$ cat src/rtl/tc141_pkg.sv
// tc141_pkg: definitions shared by the tc141 pulse-accumulator slice.
//   state_t : FSM state encoding for the accumulator control
//   CW_DEF  : default pulse-count width
//   TW_DEF  : default window-timer width
package tc141_pkg;

    typedef enum logic {
        IDLE = 1'b0,
        RUN  = 1'b1
    } state_t;

    localparam int CW_DEF = 8;
    localparam int TW_DEF = 16;

endpackage

$ cat src/rtl/tc141_fflopx.sv
// tc141_fflopx: generic register cell. Every flop in the tc141 slice is built
// from this cell.
//   clk  : rising-edge clock
//   rstn : synchronous active-low reset, loads all zeros
//   d    : next value
//   q    : registered value
module tc141_fflopx #(
    parameter int W = 1
) (
    input  logic         clk,
    input  logic         rstn,
    input  logic [W-1:0] d,
    output logic [W-1:0] q
);

    always_ff @(posedge clk) begin
        if (!rstn) begin
            q <= '0;
        end else begin
            q <= d;
        end
    end

endmodule

$ cat src/rtl/tc141_satcnt.sv
// tc141_satcnt: saturating up-counter with a synchronous clear.
//   clk   : rising-edge clock
//   rstn  : synchronous active-low reset
//   clr   : clear to zero on the next edge (wins over inc)
//   inc   : add one, holding at all-ones instead of wrapping
//   q     : current count
//   q_inc : q plus inc, saturated (the value the counter would load)
module tc141_satcnt #(
    parameter int CW = 8
) (
    input  logic          clk,
    input  logic          rstn,
    input  logic          clr,
    input  logic          inc,
    output logic [CW-1:0] q,
    output logic [CW-1:0] q_inc
);

    function automatic logic [CW-1:0] sat_inc(input logic [CW-1:0] v, input logic i);
        if (i && (v != {CW{1'b1}})) begin
            return v + CW'(1);
        end
        return v;
    endfunction

    logic [CW-1:0] d;

    assign q_inc = sat_inc(q, inc);
    assign d     = clr ? '0 : q_inc;

    tc141_fflopx #(.W(CW)) u_cnt (.clk(clk), .rstn(rstn), .d(d), .q(q));

endmodule

$ cat src/rtl/tc141_pulse_acc.sv
// tc141_pulse_acc: counts event pulses over repeating windows of win+1 cycles
// and presents each window's count on a valid/ready output slot. Sits directly
// behind the edge detector; pdin is the detector's single-cycle pulse output.
//   clk     : rising-edge clock
//   rstn    : synchronous active-low reset
//   pdin    : event pulse, one event per high cycle
//   en      : accumulate enable; low returns to IDLE and discards the window
//   win     : window length minus one, latched at each window start
//   clr     : soft clear of ovr and the output slot
//   cnt_vld : window result valid
//   cnt_dat : window event count (saturating)
//   cnt_rdy : consumer ready
//   ovr     : sticky flag, a result was dropped because the slot was full
module tc141_pulse_acc
    import tc141_pkg::*;
#(
    parameter int CW = CW_DEF,
    parameter int TW = TW_DEF
) (
    input  logic          clk,
    input  logic          rstn,
    input  logic          pdin,
    input  logic          en,
    input  logic [TW-1:0] win,
    input  logic          clr,
    output logic          cnt_vld,
    output logic [CW-1:0] cnt_dat,
    input  logic          cnt_rdy,
    output logic          ovr
);

    state_t        state;
    state_t        state_nxt;
    logic [0:0]    state_q;
    logic          start;
    logic          active;
    logic          close;

    logic [TW-1:0] timer_q;
    logic [TW-1:0] timer_d;
    logic [TW-1:0] wlen_q;
    logic [TW-1:0] wlen_d;

    logic [CW-1:0] acc_q;
    logic [CW-1:0] res;
    logic          acc_clr;

    logic          vld_q;
    logic          vld_d;
    logic [CW-1:0] dat_q;
    logic [CW-1:0] dat_d;
    logic          ovr_q;
    logic          ovr_d;
    logic          slot_free;

    // ---- control: FSM state register and next-state logic
    tc141_fflopx #(.W(1)) u_state (.clk(clk), .rstn(rstn), .d(state_nxt), .q(state_q));
    assign state = state_t'(state_q);

    always_comb begin
        state_nxt = state;
        start     = 1'b0;
        active    = 1'b0;
        case (state)
            IDLE: begin
                if (en) begin
                    state_nxt = RUN;
                    start     = 1'b1;
                end
            end
            RUN: begin
                if (en) begin
                    active = 1'b1;
                end else begin
                    state_nxt = IDLE;
                end
            end
            default: state_nxt = IDLE;
        endcase
    end

    assign close = active && (timer_q == wlen_q);

    // ---- window timer and length; both restart at every window boundary.
    // Outside an active cycle the timer is held at 0 so a new window always
    // begins at cycle 0 and an aborted window leaves nothing behind.
    assign timer_d = (!active || close) ? '0 : timer_q + TW'(1);
    assign wlen_d  = (start || close) ? win : wlen_q;

    tc141_fflopx #(.W(TW)) u_timer (.clk(clk), .rstn(rstn), .d(timer_d), .q(timer_q));
    tc141_fflopx #(.W(TW)) u_wlen  (.clk(clk), .rstn(rstn), .d(wlen_d),  .q(wlen_q));

    // ---- accumulator; res already includes a pulse on the close cycle
    assign acc_clr = !active || close;

    tc141_satcnt #(.CW(CW)) u_acc (
        .clk   (clk),
        .rstn  (rstn),
        .clr   (acc_clr),
        .inc   (pdin && active),
        .q     (acc_q),
        .q_inc (res)
    );

    // ---- output slot: clr beats close, close beats a plain transfer
    assign slot_free = !vld_q || cnt_rdy;

    always_comb begin
        vld_d = vld_q;
        dat_d = dat_q;
        ovr_d = ovr_q;
        if (clr) begin
            vld_d = 1'b0;
            dat_d = '0;
            ovr_d = 1'b0;
        end else if (close) begin
            if (slot_free) begin
                vld_d = 1'b1;
                dat_d = res;
            end else begin
                ovr_d = 1'b1;
            end
        end else if (vld_q && cnt_rdy) begin
            vld_d = 1'b0;
        end
    end

    tc141_fflopx #(.W(1))  u_vld (.clk(clk), .rstn(rstn), .d(vld_d), .q(vld_q));
    tc141_fflopx #(.W(CW)) u_dat (.clk(clk), .rstn(rstn), .d(dat_d), .q(dat_q));
    tc141_fflopx #(.W(1))  u_ovr (.clk(clk), .rstn(rstn), .d(ovr_d), .q(ovr_q));

    assign cnt_vld = vld_q;
    assign cnt_dat = dat_q;
    assign ovr     = ovr_q;

endmodule

$ cat config.mk
export PLATFORM = asap7
export DESIGN_NAME = tc141_pulse_acc
export DESIGN_NICKNAME = d
export VERILOG_FILES = /design/src/rtl/tc141_pkg.sv /design/src/rtl/tc141_fflopx.sv /design/src/rtl/tc141_satcnt.sv /design/src/rtl/tc141_pulse_acc.sv
export SDC_FILE = /design/constraint.sdc
export NUM_CORES = 1
export LEC_CHECK = 0
export BUFFER_PORTS_ARGS = -buffer_cell BUFx2_ASAP7_75t_R
export CAP_MARGIN = 20
export CORE_AREA = 1 1 9 9.2
export CORNER = WC
export CTS_BUF_LIST = BUFx2_ASAP7_75t_R
export CTS_CLUSTER_SIZE = 30
export DETAILED_ROUTE_END_ITERATION = 7
export DIE_AREA = 0 0 10 10.2
export PLACE_DENSITY = 0.95
export SKIP_LAST_GASP = 1
export SLEW_MARGIN = 20
export SYNTH_ARGS = -nofsm -noshare
export SYNTH_HDL_FRONTEND = slang
export SYNTH_SLANG_ARGS = --single-unit
$ cat constraint.sdc
# times in ps, capacitances in fF
create_clock -name clk -period 1384 [get_ports clk]
set_input_delay 69.2 -clock clk [delete_from_list [all_inputs] [get_ports clk]]
set_output_delay 69.2 -clock clk [all_outputs]
set_load 5 [all_outputs]
After elaboration in Yosys (flattened, before gate mapping)
Cells that the tools add are included.

storage, ports and cells
  bits in registers = 51
  output and inout port bits = 10
  input bits = 22
  word-level logic and storage cells = 38

operators by class
  $add $sub $neg = 2
  multiplexer cells = 9
  reductions and logical operators = 15
  equality and inequality tests = 3
  bitwise gates (word level) = 2

operators with widths
  cell                                            number
  adder 16 x 1 -> 16 bit (second input constant)  1
  == test 16 bit                                  1
  two-way mux 8 bit                               2
  adder 8 x 1 -> 8 bit (second input constant)    1
  != test 8 bit (second input constant)           1
  two-way mux 1 bit                               7
  AND reduction 2 bit                             3
  logical AND 1 bit                               4
  OR reduction 2 bit                              2
  logical OR 1 bit                                3
  logical NOT 1 bit                               2
  != test 2 x 1 -> 1 bit (second input constant)  1
  NOT 1 bit                                       2
  nonzero test 2 bit                              1

Depth between registers and ports, before layout
Gate-level depths: netlist of run 1.

  depth after elaboration = 6
  mapped depth = 6
  gate-level depth less buffers = 5

By module
From an unflattened synthesis of run 1, not the netlist that was laid out.

unflattened totals
  cells, all modules = 391
  area total of the unflattened synthesis = 51.540 µm²

modules (own cells, without submodules)
  module                           instances  area an instance (µm²)  cells an instance  seq. area each (µm²)
  tc141_pulse_acc                  1          23.707                  193                0.000
  tc141_fflopx at u_timer ...      2          7.611                   49                 4.666
  tc141_fflopx at u_acc.u_cnt ...  2          3.383                   24                 2.333
  tc141_satcnt                     1          4.403                   43                 0.000
  tc141_fflopx at u_ovr ...        3          0.481                   3                  0.292

Least setup slack after synthesis of run 1
OpenSTA, ideal clock, no wires.

  path type = register to register
  from = register u_timer.q[0]
  to = register u_timer.q[15]
  period minus slack after synthesis = 480.2 ps
  path buffers = 1
  library setup time = 29.2 ps
  data arrival time = 451.0 ps
  data required time = 1,354.8 ps
  cell stages (with the launch flop) = 7
  setup slack = 903.8 ps
  cell sequence = DFFHQNx1 > BUFx6f > OR5x1 > OR4x1 > OR5x1 > XOR2x2 > AND3x2

on the way
  cells in the longest elaborated chain, start to end = 4
  elaborated cells between the ends (all ways) = 5
  those cells by class = add/sub: 1; eq/ne: 1; reduce/logical: 3

ends and longest elaborated chain
  item                                                            RTL line            text
  start, declared                                                 tc141_fflopx.sv:13  output logic [W-1:0] q
  start signal, assigned                                          tc141_fflopx.sv:18  q <= '0;
  start signal, assigned                                          tc141_fflopx.sv:20  q <= d;
  branches (longest 4 deep; another with adder 16 x 1 -> 16 bit)  -

Several ways; the timed one is not identified.
A chain may end at the register's enable or synchronous reset.

Worst setup path after layout of run 1
Ends and elaborated chain as after synthesis.

==> out/results.tsv, run 1 <==
stage	metric	value	unit
sta	tns	0	ps
sta	min_period	533.0	ps
clocking	clk_pin_slew	84	ps
place	gp_congestion	0.5730	
floorplanning	core_area	64.30	um^2
sta	rsz0062_at_grt	no	
floorplanning	dieWidth	10	um
pwr	powerDensity	1401	mW/mm^2
worst_setup_path	critical_path_class	register to register	
place	place_area	42.95	um^2
pwr	clkPwrFrac	27.2	%
worst_setup_path	crit_path_end_kind	register	
sta	tightest_slew	240.6	ps
yosys	syn_area_per_cell	0.1482	um^2
grt	grt_pass1_vias	2419	
sta	finalHoldViolCount	0	
sta	max_freq	1876	MHz
place	place_hpwl	530.7	um
place	io_buffers	31	
pwr	intPower	0.00004343	W
drt	ant_nets	0	
grt	grt_pass1_wl	1124	um
sta	finClkSkew	13.70	ps
status	status	completed	
sta	relSlewSlack	24.82	%
yosys	yosys_warnings	1	
sta	report.final.slew_viol_count	0	
worst_setup_path	crit_arrival	599	ps
layout	drive_above_1_share	34.78	%
clocking	clock-root-buffer	BUFx2	
floorplanning	rows	30	
clocking	cts.sinks	51	
run	drv_cap	0	
layout	syn2layout_area_growth	9.800	%
grt	grt.overflow.total	0	
layout	num_antenna_cells	0	
yosys	ys_seq_area_share	37.02	%
pwr	ir_worst_vdd	517.6	uV
floorplanning	pin_count	32	
layout	finish.instance_area	44.10	um^2
drt	route.detailed.wl_per_inst	1.911	um
clocking	cts_setup_buffers	0	
floorplanning	fp.dieH	10.20	um
clocking	clock_path_buffers	2	
layout	fin_nets	320	
drt	viasPerCell	7.306	
pwr	sw_frac_of_total	28.90	%
floorplanning	initial_core_util	62.47	%
worst_setup_path	path_max_fanout	8	
grt	grt_max_degree	27	
drt	drtIter0Drc	74	
worst_setup_path	cp-start-kind	register	
yosys	syn_inst	271	
clocking	cts_buffers	5	
yosys	ys_types	36	
yosys	synth_fp_nets	293	
clocking	post_cts_resized	0	
pwr	switchingPower	0.00001786	W
clocking	cts_tree	done	
pwr	pwr-share-comb	14.0	%
drt	vias	2623	
grt	grt_usage	8.502	%
clocking	worstSkewPairLatency	92	ps
pwr	p_leak	499.6	nW
clocking	holdBufCountCts	0	
drt	drc_errors	0	
yosys	syn_area	40.17	um^2
sta	period_share	38.51	%
yosys	synth-seq-cells	51	
pwr	finalPower	0.00006179	W
pwr	seq_power_share	58.8	%
sta	finalSetupViolations	0	
drt	routed_wl	686	um
clocking	h-tree-depth	2	
worst_hold_path	min_path_type	input port to register	
floorplanning	die_area	102.0	um^2
layout	post-route-util	68.59	%
drt	drt_pass1_iterations	4	
worst_setup_path	critPathRequiredTime	1450	ps
==> state kept, by name, indices dropped and copies added (netlist names) <==
signal and cells:
u_acc.u_cnt.q 8, u_dat.q 8, u_ovr.q 1, u_state.q 1, u_timer.q 16, u_vld.q 1
u_wlen.q 16
==> cell type report <==
type	instances	area, um^2
clock inverter	3	0.5540
inverter	30	1.341
timing repair buffer	34	2.566
clock buffer	5	0.3645
tap	60	1.750
fill	268	20.19
multi-input combinational	176	22.66
sequential	51	14.87
==> path summary, 6_finish.rpt <==
path	start	to	slack, ps	cells past startpoint
worst min-delay path	en	u_state.q	8	2
worst max-delay path	u_timer.q[0]	u_timer.q[15]	851	5
worst max register to register	u_timer.q[0]	u_timer.q[15]	851	5
worst min register to register	u_ovr.q	u_ovr.q	78	1
==> cells by family (layout without fill, tap and decap cells) <==
logic type	Yosys count	after routing	synth area share, %
xor+xnor	19	19	7.586
simple gates	101	101	24.28
buf+inv	44	72	6.570
flops	51	51	37.02
compound gates	56	56	24.54
==> stage by stage <==
stage	std cells	hold slack [ps]	setup WS [ps]
after detailed placement	349	80.20	872.4
after CTS	357	7.076	853.0
after floorplan	271	76.11	903.8
final	359	7.512	851.0
after global routing	359	3.147	838.5
after global placement	349	78.91	882.9
==> power groups by stage <==
stage                      clock, W  sequential [W]  combinational [W]
after floorplan                   0       0.0000375         0.00000747
after global placement            0       0.0000377         0.00000832
after detailed placement          0       0.0000377         0.00000850
after CTS                 0.0000168       0.0000363         0.00000852
after global routing      0.0000179       0.0000364         0.00000898
final                     0.0000168       0.0000363         0.00000864
==> layer usage <==
metal  vias up  global-route usage, %  wire length (um)
M1        1041                      -                 -
M2        1406                  18.19               247
M3         150                  18.29               357
M4          26                  2.564                65
M5           0                  1.928                17
M6           0                      0                 0
M7           -                      0                 0
==> cells in the final DEF, fill, tap and decap left out, types with 10 or more instances in the layout <==
cell / n
XOR2x2: 10
AND3x1: 24
OR3x1: 10
DFFHQNx1: 51
BUFx2: 37
NAND2x1: 24
OA221x2: 16
INVx1: 28
==> synth_stat cells, drive strengths merged <==
master | number | area share [%]
BUF | 14 | 3.2
OA31 | 7 | 3.8
AO22 | 3 | 0.98
OR5 | 9 | 2.6
AOI22 | 1 | 0.36
OA21 | 2 | 0.51
AO211 | 1 | 0.58
OA211 | 2 | 0.58
AO31 | 4 | 2.3
XOR2 | 10 | 4.0
OR2 | 2 | 0.44
AND5 | 1 | 0.29
AO21 | 3 | 0.65
NOR3 | 3 | 1.5
AO221 | 2 | 0.73
OAI21 | 8 | 2.3
OR4 | 9 | 2.3
INV | 30 | 3.3
DFFHQN | 51 | 37
NAND2 | 24 | 5.2
AND3 | 25 | 5.5
AO222 | 1 | 0.44
OR3 | 10 | 2.2
AOI21 | 3 | 0.87
AND4 | 9 | 2.3
AND2 | 4 | 0.87
XNOR2 | 9 | 3.6
NOR2 | 5 | 1.1
OAI22 | 3 | 1.1
OA221 | 16 | 9.3
==> worst max-delay path, cell delays in order, from the launching register on <==
cell	delay, ps
DFFHQNx1	136
OR5x1	101
OR4x1	88
OR5x1	87
XOR2x2	55
AND3x2	40
(Power assumes the default switching activity.)
==> run 2, diff against run 1 <==
- ABC_AREA: default -> 1
- CORE_AREA: 1 1 9 9.2 -> 1 1 10.1 10.3
- DIE_AREA: 0 0 10 10.2 -> 0 0 11.1 11.3
- PLACE_DENSITY: 0.95 -> 0.92
- clock period: 1384 -> 525 ps (I/O delays scaled with it)
==> run 2 against run 1 <==
Effect of this change:
- combinational power rose to 4.6 times the previous value
- clock power up 140%
- worst hold slack better by 0.62 ps
- cell count up 38%
- worst setup slack worse by 810 ps
- non-clock buffer count up 38
- synthesized cell count up 32%
- fmax up 10%
- flip-flop and latch count unchanged
- synthesized area up 23%
- critical endpoint is now u_wlen.q[11]
- largest cell class unchanged
==> out/results.tsv, run 2 <==
stage	metric	value	unit	change
worst_setup_path	crit_arrival	550	ps	-49 ps
yosys	ys_top_cells_by_area	DFFHQNx1 30%, NOR2x1 9.0%, NOR2x2 7.6%, OAI21x1 5.9%, NOR3x2 4.7%		
pwr	ir_worst_vdd	1178	uV	+130%
sta	min_period	484.3	ps	-48.70 ps
drt	ant_nets	0		unchanged
layout	top_regs	u_timer.q: 16 flops, u_wlen.q: 16 flops		
grt	grt.overflow.total	0		unchanged
sta	period_share	92.25	%	+54 points
grt	grt_usage	8.177	%	-0.33 points
floorplanning	dieWidth	11.10	um	+11%
clocking	cts_tree	done		
sta	finClkSkew	12.27	ps	-1.422 ps
layout	most-common-layout-cells	76 x BUFx2, 51 x NOR2x1, 51 x DFFHQNx1		
clocking	clk_pin_slew	79	ps	-5 ps
sta	tightest_slew	221.3	ps	-19.31 ps
pwr	p_leak	636.4	nW	+27%
drt	vias	2938		+12%
clocking	post_cts_resized	0		unchanged
yosys	synth_fp_nets	381		+30%
drt	drt_pass1_iterations	3		-1
floorplanning	initial_core_util	59.52	%	-2.9 points
worst_setup_path	crit_chain	INVx8, NAND2x2, NAND2x2, NOR2x2, NAND3x2, NOR2x2, AOI21x1, BUFx3, OAI21x1, NOR2x2		
drt	wl_m4	41	um	-37%
yosys	ys_top_cells_by_count	51 x DFFHQNx1, 51 x NOR2x1, 39 x INVx1, 26 x NOR2x2		
worst_setup_path	slowest_delay	146	ps	+10 ps
worst_setup_path	critPathTopFamily	flip-flops		
worst_setup_path	critical_path_class	register to register		
grt	grt_pass1_vias	3006		+24%
place	gp_congestion	0.5471		-4.5%
sta	max_freq	2065	MHz	+10%
sta	report.final.slew_viol_count	0		unchanged
worst_setup_path	cp_common_cell	NOR2x2		
yosys	yosys_warnings	1		unchanged
layout	post-route-util	66.96	%	-1.6 points
grt	grt_max_degree	23		-15%
yosys	synth-seq-cells	51		unchanged
clocking	h-tree-depth	2		unchanged
floorplanning	rows	34		+13%
worst_setup_path	cp_slowest_cell	DFFHQNx1		
clocking	clock-root-buffer	BUFx2		
layout	fin_nets	449		+40%
layout	syn2layout_area_growth	12.50	%	
floorplanning	fp.dieH	11.30	um	+11%
layout	num_antenna_cells	0		unchanged
yosys	syn_inst	359		+32%
worst_setup_path	crit_path_end_kind	register		
clocking	cts.sinks	51		unchanged
worst_setup_path	cp_num_buf_inv	2		+2
yosys	ys_async_sr_fraction	0	%	unchanged
layout	drive_above_1_share	42.29	%	+7.5 points
floorplanning	core_area	83.28	um^2	+30%
yosys	ys_seq_area_share	30.00	%	-7.0 points
sta	finalHoldViolCount	0		unchanged
drt	drc_errors	0		unchanged
clocking	worstSkewPairLatency	90	ps	-2 ps
sta	rsz0062_at_grt	no		
yosys	synth-main-ff-cell	DFFHQNx1		
sta	relSlewSlack	30.85	%	+6.0 points
place	place_hpwl	608.3	um	+15%
grt	grt_pass1_wl	1330	um	+18%
worst_setup_path	critPathRequiredTime	591	ps	-859 ps
yosys	ys_types	32		-11%
run	drv_cap	0		unchanged
yosys	syn_area_per_cell	0.1381	um^2	-6.8%
pwr	powerDensity	3162	mW/mm^2	+130%
worst_setup_path	cp-start-kind	register		
sta	finalSetupViolations	0		unchanged
worst_setup_path	path_max_fanout	22		+14
drt	routed_wl	771	um	+12%
status	status	completed		
place	io_buffers	31		unchanged
yosys	synth_top_area_share	30.00	%	-7.0 points
pwr	finalPower	0.0001763	W	+190%
floorplanning	die_area	125.4	um^2	+23%
drt	routed-wl-m3	450	um	+26%
floorplanning	pin_count	32		unchanged
worst_hold_path	min_path_type	input port to register		
sta	tns	0	ps	unchanged
drt	viasPerCell	5.923		-19%
drt	wl_m2	261	um	+5.7%
drt	drtIter0Drc	76		+2.7%
yosys	yosysTopAreaCell	DFFHQNx1		
clocking	cts_buffers	5		unchanged
clocking	clock_path_buffers	2		unchanged
yosys	syn_area	49.57	um^2	+23%
layout	mostFrequentLayoutCell	BUFx2		
drt	route.detailed.wl_per_inst	1.554	um	-19%
## run 2: cell count changes after synthesis, moves of 10 or more
cell     change
NOR2x1      +46
NOR2x2      +26
OAI21x1     +17
OA221x2     -16
AND2x4      +14
INVx1       +11
NAND3x1     +11
BUFx2       -10
## run 2: path summary, 6_finish.rpt
check / startpoint / endpoint / slack, ps / cells past startpoint
max: u_timer.q[0] / u_wlen.q[11] / 41 / 10
min: clr / u_dat.q[4] / 8 / 5
max reg2reg: u_timer.q[0] / u_wlen.q[11] / 41 / 10
min reg2reg: u_dat.q[7] / u_dat.q[7] / 92 / 3
## run 2: area by class of cell
cell class              count  area, um^2
fillers                   387       27.51
flip-flops and latches     51       14.87
clock buffers               5      0.3645
repair buffers             72       5.263
clock inverters             3      0.2479
well taps                  68       1.983
inverters                  52       2.595
multi-input cells         245       30.44
## run 2: cell families after synthesis
family / after synthesis / synth area share (%)
and+or+nand+nor: 174 / 42.82
buffers and inverters: 63 / 8.618
AOI/OAI and AO/OA: 55 / 13.38
DFF: 51 / 30.00
xor gates and xnor gates: 16 / 5.176
## run 2: report_power, final
group | internal, W | switching [W]
clock | 0.0000102 | 0.0000302
sequential | 0.0000928 | 0.00000353
combinational | 0.0000185 | 0.0000205
total | 0.000121 | 0.0000542
## run 2: metal layers
layer / up-vias / track usage, % / part of all wire [%]
M7: - / 0 / 0
M6: 0 / 0 / 0
M5: 0 / 1.877 / 2.3
M4: 18 / 1.873 / 5.3
M3: 79 / 19.80 / 58
M2: 1590 / 15.52 / 34
M1: 1251 / - / -
## run 2: repair_timing
item                                    CTS  global route
hold endpoints to repair                 22             0
setup buffers                             0             0
endpoints found under the setup margin    0             0
hold buffers                             35             0
## run 2: through the flow
| step | area [um^2] | hold WS (ps) | setup slack, ps | cells |
|---|---|---|---|---|
| final | 55.77 | 8.132 | 40.68 | 496 |
| after global routing | 55.77 | 7.925 | 21.79 | 496 |
| after CTS | 55.77 | 9.165 | 42.64 | 496 |
| after detailed placement | 52.60 | 70.79 | 56.16 | 453 |
| after global placement | 52.60 | 69.98 | 67.63 | 453 |
| after floorplan | 49.57 | 37.24 | 109.4 | 359 |
## run 2: tightest hold or removal path: cells and delay by family
kind,cells,cell delay (ps)
AOI/OAI and AO/OA,1,17
and+or+nand+nor,2,47
buffers and inverters,2,43
==> run 3, diff against run 2 <==
- ABC_AREA: 1 -> default
- CORE_AREA: 1 1 10.1 10.3 -> 1 1 9.3 9.5
- DIE_AREA: 0 0 11.1 11.3 -> 0 0 10.3 10.5
- PLACE_DENSITY: 0.92 -> 0.91
==> run 3 against run 2 <==
Effect of this change:
- die area down 14%
- clock skew fell by 1.8 ps
- worst hold slack worse by 1.8 ps
- fmax is 0.77% lower
- core utilization grew 0.65 points
- largest power group unchanged
==> out/results.tsv, run 3 (same netlist as run 1, synthesis figures left out) <==
stage	metric	value	unit	change
status	status	completed		
clocking	clock-root-buffer	BUFx2		
clocking	post_cts_resized	0		unchanged
drt	route.detailed.wl_per_inst	1.893	um	+22%
pwr	p_leak	537.5	nW	-16%
drt	ant_nets	0		unchanged
floorplanning	fp.dieH	10.50	um	-7.1%
floorplanning	die_area	108.2	um^2	-14%
sta	finClkSkew	10.45	ps	-1.827 ps
floorplanning	pin_count	32		unchanged
pwr	ir_worst_vdd	1128	uV	-4.2%
clocking	h-tree-depth	2		unchanged
grt	grt_max_degree	25		+8.7%
floorplanning	core_area	69.15	um^2	-17%
grt	grt_usage	8.344	%	+0.17 points
clocking	cts_buffers	5		unchanged
grt	grt_pass1_wl	1192	um	-10%
clocking	cts_setup_buffers	0		unchanged
layout	syn2layout_area_growth	16.41	%	
pwr	powerDensity	3398	mW/mm^2	+7.5%
layout	mostFrequentLayoutCell	BUFx2		
worst_hold_path	min_path_type	input port to register		
clocking	worstSkewPairLatency	87	ps	-3 ps
worst_setup_path	cp_common_cell	OR5x1		
place	place_area	43.89	um^2	-17%
place	io_buffers	31		unchanged
sta	relSlewSlack	53.31	%	+22 points
pwr	switchingPower	0.00004379	W	-19%
sta	finalSetupViolations	0		unchanged
clocking	clk_pin_slew	72	ps	-7 ps
drt	drc_errors	0		unchanged
worst_setup_path	crit_chain	OR5x1, OR4x1, OR5x1, XOR2x2, AND3x2		
clocking	cts_tree	done		
clocking	cts.sinks	51		unchanged
drt	drt_pass1_iterations	3		unchanged
grt	grt.overflow.total	0		unchanged
worst_setup_path	path_max_fanout	5		-77%
sta	period_share	92.97	%	+0.71 points
pwr	pwr-share-comb	16.7	%	-5.7 points
drt	viasPerCell	6.896		+16%
worst_setup_path	crit_path_end_kind	register		
worst_setup_path	reg2reg_to	u_timer.q[15]		
floorplanning	dieWidth	10.30	um	-7.2%
sta	rsz0062_at_grt	no		
layout	most-common-layout-cells	79 x BUFx2, 51 x DFFHQNx1, 28 x INVx1		
worst_setup_path	cp_num_buf_inv	0		-2
run	drv_cap	0		unchanged
sta	max_freq	2049	MHz	-0.77%
grt	grt_pass1_vias	2702		-10%
floorplanning	initial_core_util	58.09	%	-1.4 points
drt	routed_wl	761	um	-1.3%
place	place_hpwl	533.2	um	-12%
worst_setup_path	slowest_delay	113	ps	-33 ps
worst_hold_path	holdPathEnd	u_wlen.q[4]		
worst_setup_path	cp_slowest_cell	DFFHQNx1		
pwr	sw_frac_of_total	27.56	%	-3.2 points
place	gp_congestion	0.5570		+1.8%
worst_setup_path	r2r_start	u_timer.q[4]		
layout	drive_above_1_share	42.65	%	+0.36 points
worst_setup_path	crit_arrival	555	ps	+4 ps
worst_setup_path	reg2regPathDepth	5		-5
clocking	clock_path_buffers	2		unchanged
sta	tns	0	ps	unchanged
layout	top_regs	u_timer.q: 16 flops, u_wlen.q: 16 flops		
worst_setup_path	worst-r2r-setup-slack	37	ps	-4 ps
worst_setup_path	critPathRequiredTime	592	ps	about the same
worst_setup_path	critical_path_class	register to register		
sta	min_period	488.1	ps	+3.743 ps
sta	report.final.slew_viol_count	0		unchanged
worst_hold_path	holdPathStages	3		-2
drt	drtIter0Drc	60		-21%
sta	finalHoldViolCount	0		unchanged
pwr	seq_power_share	59.9	%	+5.2 points
pwr	clkPwrFrac	23.4	%	+0.5 points
floorplanning	rows	31		-8.8%
worst_setup_path	critPathTopFamily	simple AND/OR/NAND/NOR gates		
worst_hold_path	holdCritStartpoint	win[4]		
pwr	intPower	0.0001145	W	-5.7%
layout	fin_nets	361		-20%
layout	finish.instance_area	46.76	um^2	-16%
sta	tightest_slew	149.4	ps	-71.85 ps
layout	num_antenna_cells	0		unchanged
drt	vias	2772		-5.7%
worst_setup_path	cp-start-kind	register		
run 3: layout make-up:
cell class,instances,area (um^2)
multi-input cells,176,22.66
fillers,292,22.39
flip-flops and latches,51,14.87
repair buffers,75,5.540
well taps,62,1.808
inverters,30,1.341
clock buffers,5,0.3645
clock inverters,3,0.1750
run 3: timing repair:
item,in CTS,in global routing
hold buffers,21,11
endpoints found under the setup margin,0,0
hold endpoints to repair,19,11
run 3: layer usage:
layer	global-route usage, %	share of wire (%)	wire [um]
M2	16.74	34	260
M7	0	0	0
M4	2.204	7.0	53
M5	2.145	2.5	19
M3	19.02	56	427
M6	0	0	0
run 3: power groups by stage:
stage               clock network [W]  logic [W]  registers [W]
global route                0.0000398  0.0000274      0.0000954
global placement                    0  0.0000224      0.0000988
CTS                         0.0000373  0.0000248      0.0000951
detailed placement                  0  0.0000228      0.0000989
floorplan                           0  0.0000191      0.0000986
finish                      0.0000372  0.0000265      0.0000952
run 3: how the worst max path moves through the flow:
stage | depth (start not counted) | from | to | slack, ps
6_report | 5 | u_timer.q[4] | u_timer.q[15] | 37
5_1_grt | 5 | u_timer.q[4] | u_timer.q[15] | 29
4_1_cts | 5 | u_timer.q[9] | u_wlen.q[4] | 43
3_5_place_dp | 5 | u_timer.q[9] | u_wlen.q[10] | 52
3_3_place_gp | 5 | u_timer.q[12] | u_wlen.q[15] | 54
2_1_floorplan | 6 | u_timer.q[0] | u_timer.q[15] | 45
run 3: worst register-to-register path, delay by kind of cell, from the launching register on:
kind	cells	stage delay (ps)
XOR/XNOR	1	59
flip-flops	1	113
AND/OR/NAND/NOR	4	299
run 3: stage by stage:
step | power, W | std cells | setup slack [ps] | util (%) | hold slack [ps]
floorplan | 0.0001177 | 271 | 44.82 | - | 37.23
global placement | 0.0001212 | 362 | 53.66 | 63.46 | 76.99
detailed placement | 0.0001217 | 362 | 51.52 | 63.46 | 77.63
CTS | 0.0001573 | 391 | 43.45 | 66.46 | 0.4874
global route | 0.0001626 | 402 | 29.32 | 67.62 | 1.044
finish | 0.0001589 | 402 | 36.93 | 67.62 | 6.300
